--- config.mk ---
export PLATFORM = ihp-sg13g2
export DESIGN_NAME = instruction_cache
export DESIGN_NICKNAME = d
export VERILOG_FILES = /design/src/rtl/instruction_cache.sv
export SDC_FILE = /design/constraint.sdc
export NUM_CORES = 2
export LEC_CHECK = 0
export BUFFER_PORTS_ARGS = -buffer_cell sg13g2_buf_2
export CELL_PAD_IN_SITES_DETAIL_PLACEMENT = 1
export CELL_PAD_IN_SITES_GLOBAL_PLACEMENT = 2
export CORE_MARGIN = 35
export CORE_UTILIZATION = 35
export DETAILED_ROUTE_END_ITERATION = 10
export PLACE_DENSITY_LB_ADDON = 0.08
export SYNTH_ARGS = -nofsm -noshare
export SYNTH_HDL_FRONTEND = slang
export SYNTH_SLANG_ARGS = --single-unit
--- constraint.sdc ---
create_clock -name clk -period 5.6 [get_ports clk]
set_input_delay 0.56 -clock clk [delete_from_list [all_inputs] [get_ports clk]]
set_output_delay 0.56 -clock clk [all_outputs]
set_load 0.02 [all_outputs]
--- src/rtl/instruction_cache.sv ---
// -----------------------------------------------------------------------------
// instruction_cache
//   Direct-mapped, read-only instruction cache between the IF-stage PC and a
//   slow backing instruction memory. A hit returns the instruction in the same
//   cycle. A miss raises stall at once. The whole line is then refilled, one
//   word per beat, using a memReq/memReady handshake. Beats are fetched in
//   order starting from word 0.
//
// Ports
//   clk          rising-edge clock
//   resetN       asynchronous active-low reset
//   address      PC byte address from IF stage
//   instruction  instruction word at address, meaningful only when stall==0
//   stall        1 while the current address misses or a fill is in progress
//   invalidate   1-cycle pulse: clear all valid bits, abort any fill
//   memReq       backing-memory read request (registered)
//   memAddress   word-aligned byte address of the requested word (registered)
//   memReady     memData valid this cycle, beat accepted
//   memData      returned instruction word
//   hitCount     hits counted since reset, wraps
//   missCount    misses counted since reset, wraps
// -----------------------------------------------------------------------------
module instruction_cache #(
    parameter int LINES          = 16,
    parameter int WORDS_PER_LINE = 4,
    parameter int ADDR_WIDTH     = 32
) (
    input  logic                  clk,
    input  logic                  resetN,
    input  logic [ADDR_WIDTH-1:0] address,
    output logic [31:0]           instruction,
    output logic                  stall,
    input  logic                  invalidate,
    output logic                  memReq,
    output logic [ADDR_WIDTH-1:0] memAddress,
    input  logic                  memReady,
    input  logic [31:0]           memData,
    output logic [31:0]           hitCount,
    output logic [31:0]           missCount
);

    localparam int WORD_BITS  = $clog2(WORDS_PER_LINE);
    localparam int INDEX_BITS = $clog2(LINES);
    localparam int TAG_BITS   = ADDR_WIDTH - 2 - WORD_BITS - INDEX_BITS;
    localparam logic [WORD_BITS-1:0] LAST_BEAT = WORD_BITS'(WORDS_PER_LINE - 1);

    typedef enum logic [0:0] {
        IDLE = 1'b0,
        FILL = 1'b1
    } cacheState_t;

    cacheState_t state;
    cacheState_t stateNext;

    // Storage: the valid bits are reset. The tag and data contents are never
    // read until a line's valid bit is set.
    logic [LINES-1:0]    validBits;
    logic [TAG_BITS-1:0] tagArray  [LINES];
    logic [31:0]         dataArray [LINES][WORDS_PER_LINE];

    // Request address fields.
    logic [WORD_BITS-1:0]  reqWord;
    logic [INDEX_BITS-1:0] reqIndex;
    logic [TAG_BITS-1:0]   reqTag;
    logic [1:0]            unusedByteOffset;

    // Fill bookkeeping, latched when the miss is taken.
    logic [TAG_BITS-1:0]   fillTag;
    logic [INDEX_BITS-1:0] fillIndex;
    logic [WORD_BITS-1:0]  beat;
    logic [WORD_BITS-1:0]  beatNext;
    logic                  lastBeat;
    logic                  fillWrite;
    logic                  hit;

    assign reqWord          = address[2 +: WORD_BITS];
    assign reqIndex         = address[2 + WORD_BITS +: INDEX_BITS];
    assign reqTag           = address[ADDR_WIDTH-1 -: TAG_BITS];
    assign unusedByteOffset = address[1:0];

    assign beatNext = beat + WORD_BITS'(1);
    assign lastBeat = (beat == LAST_BEAT);
    // A beat arriving together with invalidate is dropped along with the fill.
    assign fillWrite = (state == FILL) && memReady && !invalidate;

    // Hit detection against the line selected by the current PC.
    always_comb begin
        hit = 1'b0;
        if (validBits[reqIndex] && (tagArray[reqIndex] == reqTag)) begin
            hit = 1'b1;
        end else begin
            hit = 1'b0;
        end
    end

    // Zero-latency read path and stall generation.
    always_comb begin
        instruction = 32'h0000_0000;
        stall       = 1'b1;
        if (state == FILL) begin
            stall = 1'b1;
        end else if (hit) begin
            instruction = dataArray[reqIndex][reqWord];
            stall       = 1'b0;
        end else begin
            stall = 1'b1;
        end
    end

    // FSM state register.
    always_ff @(posedge clk or negedge resetN) begin
        if (!resetN) begin
            state <= IDLE;
        end else begin
            state <= stateNext;
        end
    end

    // FSM next-state logic: invalidate wins over a final beat in the same cycle.
    always_comb begin
        stateNext = state;
        case (state)
            IDLE: begin
                if (!hit) begin
                    stateNext = FILL;
                end else begin
                    stateNext = IDLE;
                end
            end
            FILL: begin
                if (invalidate) begin
                    stateNext = IDLE;
                end else if (memReady && lastBeat) begin
                    stateNext = IDLE;
                end else begin
                    stateNext = FILL;
                end
            end
            default: stateNext = IDLE;
        endcase
    end

    // Fill sequencing: latch the missing line and drive the registered memory request.
    always_ff @(posedge clk or negedge resetN) begin
        if (!resetN) begin
            fillTag    <= {TAG_BITS{1'b0}};
            fillIndex  <= {INDEX_BITS{1'b0}};
            beat       <= {WORD_BITS{1'b0}};
            memReq     <= 1'b0;
            memAddress <= {ADDR_WIDTH{1'b0}};
        end else begin
            case (state)
                IDLE: begin
                    if (!hit) begin
                        fillTag    <= reqTag;
                        fillIndex  <= reqIndex;
                        beat       <= {WORD_BITS{1'b0}};
                        memReq     <= 1'b1;
                        memAddress <= {reqTag, reqIndex, {WORD_BITS{1'b0}}, 2'b00};
                    end
                end
                FILL: begin
                    if (invalidate) begin
                        beat   <= {WORD_BITS{1'b0}};
                        memReq <= 1'b0;
                    end else if (memReady && lastBeat) begin
                        beat   <= {WORD_BITS{1'b0}};
                        memReq <= 1'b0;
                    end else if (memReady) begin
                        beat       <= beatNext;
                        memAddress <= {fillTag, fillIndex, beatNext, 2'b00};
                    end
                end
                default: begin
                    beat   <= {WORD_BITS{1'b0}};
                    memReq <= 1'b0;
                end
            endcase
        end
    end

    // Valid bits: cleared by reset or invalidate, set when a fill completes.
    always_ff @(posedge clk or negedge resetN) begin
        if (!resetN) begin
            validBits <= {LINES{1'b0}};
        end else if (invalidate) begin
            validBits <= {LINES{1'b0}};
        end else if (fillWrite && lastBeat) begin
            validBits[fillIndex] <= 1'b1;
        end
    end

    // Tag/data write port. The tag is written with the last beat of the line.
    always_ff @(posedge clk) begin
        if (fillWrite) begin
            dataArray[fillIndex][beat] <= memData;
            if (lastBeat) begin
                tagArray[fillIndex] <= fillTag;
            end
        end
    end

    // Hit/miss statistics. Only lookups made in IDLE are counted.
    always_ff @(posedge clk or negedge resetN) begin
        if (!resetN) begin
            hitCount  <= 32'd0;
            missCount <= 32'd0;
        end else if (state == IDLE) begin
            if (hit) begin
                hitCount <= hitCount + 32'd1;
            end else begin
                missCount <= missCount + 32'd1;
            end
        end
    end

endmodule

==> metrics.md <==
| Metric | Value |
|---|---|
| Run status | finished, violations left |
| Violated checks | max-fanout violations |
| Max-fanout violation count | 5 |
| HP Class | in -> reg |
| Final Hold Viols | 0 |
| Core Util, Final | 41.6% |
| Vias per inst | 6.17 |
| Fill count | 37,158 |
| Worst Setup SP | address[4] |
| Number of max-cap violations | 0 |
| Cell mode on critical path | buf_1 |
| Share of cells above drive strength 1 | 6.79% |
| R2R Path Start | state |
| CTS Hold Bufs | 0 |
| Mapped cell area | 0.216 mm^2 |
| CTS buffer count | between 300 and 400 |
| Mean Syn Cell Area | 28.8 um^2 |
| Post-detailed-route count of antenna-violating nets | 0 |
| Unrepaired setup endpoints after global routing | no |
| P per Cell Area | approximately 200 mW/mm^2 |
| GRT Util Overall | 8.74% |
| Synth Flop Type | dfrbpq_1 |
| CP arrival | 3.89 ns |
| Port buffer count | 193 |
| Clock sink count | around 2,600 |
| Synth cell types | 37 |
| Routed WL per cell | 47.7 um |
| First-pass GRT wire length | 714,000 um |
| Standard-cell row count | 206 |
| Mapped Cells | 7,491 |
| Setup bufs post-CTS | 0 |
| Leading cell type in the layout, fill and taps excluded | dfrbpq_1 |
| Fmax | 225 MHz |
| Total power | approximately 51 mW |
| CTS max path bufs | 4 |
| DR DRC count | 0 |
| Core Area | 0.611 mm^2 |
| Largest stage delay, worst path | 0.31 ns |
| Drt total wl | 512,000 um |
| DR iter-0 viols | 2,282 |
| Max Slew Vio Count | 0 |
| WP buf/inv | 10 |
| CTS H-Tree Depth | 6 |
| Gr ovfl total | 0 |
| CP Class | in -> out |
| Max-slew headroom | between 40% and 50% |
| Chip width | 855 um |
| CP cell instances | buf_2, buf_1, buf_2, buf_1, buf_1, buf_1, buf_1, buf_1, buf_1, mux4_1, mux4_1, mux2_1, a21oi_1, nor2_1, buf_2 |
| Final Non-Filler Cells | 10,721 |
| Starting Density | 35.3% |
| CTS tree | done |
| Largest net degree at the start of global routing | 17 |
| Top delay family on crit path | buffers and inverters |
| Most frequent cells in the layout | dfrbpq_1 (2,574), mux2_1 (2,551), tiehi (2,432) |
| Slowest CP cell | buf_1 |
| Data required, critical path | around 5.0 ns |
| Number of detailed-route iterations in the first pass | 4 |
| Critical path fanouts, max | 8 |
| FF+latch count, synth | roughly 2,600 |
| Skew final | 0.0227 ns |
| Tcrit/Tclk final | 79.4% |
| Nets | between 10,000 and 15,000 |
| I/O pin cnt | 198 |
| Worst vdd rail ir drop | 0.00498 V |
| Final-report setup violation count | 0 |
| Crit path capture type | primary output |
| Leakage power | 23,200 nW |
| Worst Min Path Start | address[20] |
| Clock latency on the worst-skew pair | 0.51 ns |
| Reg clk slew, reported paths | 0.02 ns |
| Die H | 855 um |
| CP Launch Type | primary input |
| Final Wtd Congestion | 0.486 |
| Final WS setup | 1.15 ns |
| Via count | 66,181 |
| Die area | 0.731 mm^2 |
| Initial antenna violation count | 13 |
| Pre-CTS setup slack | 1.00 ns |
| DP Wirelength | 377,000 um |
| Worst slew pin tran | 1.43 ns |
| Number of global-route vias before repair | 75,859 |
| Resized cells post-CTS | 0 |
| Root Driver | buf_16 |
| Setup TNS | 0 ns |
| Placed insts | 10,294 |
| Final min period | 4.45 ns |
| Area grow syn2layout | 17.9% |
| Register area share after synthesis | 58.5% |
| Yosys Warn Count | 1 |
| Taps Inserted | 0 |
worst min-delay path: cells and delay by family:
family                 cells  cell delay [ns]
AOI/OAI and AO/OA          1             0.04
buffers and inverters      1             0.07
and+or+nand+nor            1             0.04
stage by stage:
stage	hold WS, ns	cell area (um^2)
after CTS	0.0127	254000
after global placement	0.274	235000
after detailed placement	0.273	235000
after floorplan	0.280	233000
final	0.247	254000
after global routing	0.0534	254000
per-layer routing:
layer	track usage, %	up-vias	routed length, um
Metal4	0.0127	2	1910
Metal3	15.4	240	246000
Metal1	-	34324	-
Metal2	19.8	31615	264000
Metal5	0	-	7
final timing paths:
kind | slack, ns | to | cells past startpoint
worst min register to register | 0.28 | missCount[31] | 1
min in group asynchronous | 0.35 | missCount[25] | 1
worst min-delay path | 0.25 | memAddress[20] | 3
max in group asynchronous | 3.93 | validBits[11] | 5
worst max-delay path | 1.15 | instruction[20] | 15
worst max register to register | 2.07 | dataArray[14][105] | 7
cell usage after synthesis, types with 2 or more instances:
| cell type | instances | area, um^2 |
|---|---|---|
| a21o_1 | 2 | 25.4 |
| xnor2_1 | 75 | 1090 |
| mux2_1 | 2551 | 46300 |
| dfrbpq_1 | 2574 | 126000 |
| nor4_1 | 4 | 43.5 |
| nor2b_1 | 59 | 535 |
| nand3_1 | 33 | 299 |
| xor2_1 | 18 | 261 |
| or2_1 | 14 | 127 |
| or4_1 | 3 | 43.5 |
| a22oi_1 | 9 | 97.6 |
| and4_1 | 8 | 116 |
| and3_1 | 8 | 102 |
| buf_16 | 16 | 726 |
| nand4_1 | 37 | 403 |
| nor4_2 | 3 | 65.3 |
| buf_2 | 144 | 1310 |
| inv_1 | 12 | 65.3 |
| mux4_1 | 743 | 28300 |
| nor3_2 | 3 | 49.0 |
| a21oi_1 | 73 | 662 |
| nand2_1 | 119 | 864 |
| and2_1 | 26 | 236 |
| o21ai_1 | 43 | 390 |
| nor2_1 | 107 | 777 |
| buf_1 | 715 | 5190 |
| buf_4 | 13 | 189 |
| buf_8 | 29 | 684 |
| nand2b_1 | 29 | 263 |
| nor3_1 | 9 | 81.6 |
| nand3b_1 | 6 | 76.2 |
state kept, by name, summed over array words and instances (netlist names):
| name | count |
|---|---|
| fillTag | 24 |
| fillIndex | 4 |
| missCount | 32 |
| state | 1 |
| memAddress | 30 |
| tagArray | 384 |
| memReq | 1 |
| hitCount | 32 |
| dataArray | 2048 |
| validBits | 16 |
| beat | 2 |
area by class of cell:
| class | count | area (um^2) | area share [%] |
|---|---|---|---|
| Antenna cell | 5 | 27.2 | 0.0107 |
| Clock buffer | 421 | 19100 | 7.51 |
| Clock inverter | 1 | 7.26 | 0.00286 |
| Inverter | 12 | 65.3 | 0.0257 |
| Multi-Input combinational cell | 3986 | 81300 | 32.0 |
| Sequential cell | 2574 | 126000 | 49.6 |
| Tie cell | 2434 | 17700 | 6.95 |
| Timing Repair Buffer | 1288 | 9970 | 3.92 |
power breakdown:
| part | internal, mW | switching, mW | total [mW] |
|---|---|---|---|
| registers | 28.5 | 0.959 | 29.5 |
| logic | 2.64 | 2.00 | 4.64 |
| clock network | 10.9 | 5.86 | 16.8 |
kinds of logic (layout without fill, tap and decap cells):
family / count (synthesis) / in the layout / share of synthesized area, %
AOI/OAI and AO/OA: 128 / 128 / 0.552
xor gates and xnor gates: 93 / 93 / 0.626
other: 2 / 2439 / 0.00673
muxes: 3294 / 3294 / 34.6
DFF: 2574 / 2574 / 58.5
buffers and inverters: 929 / 1722 / 3.79
and+or+nand+nor: 471 / 471 / 1.91
Note: power is estimated with default switching activity, not from simulation.
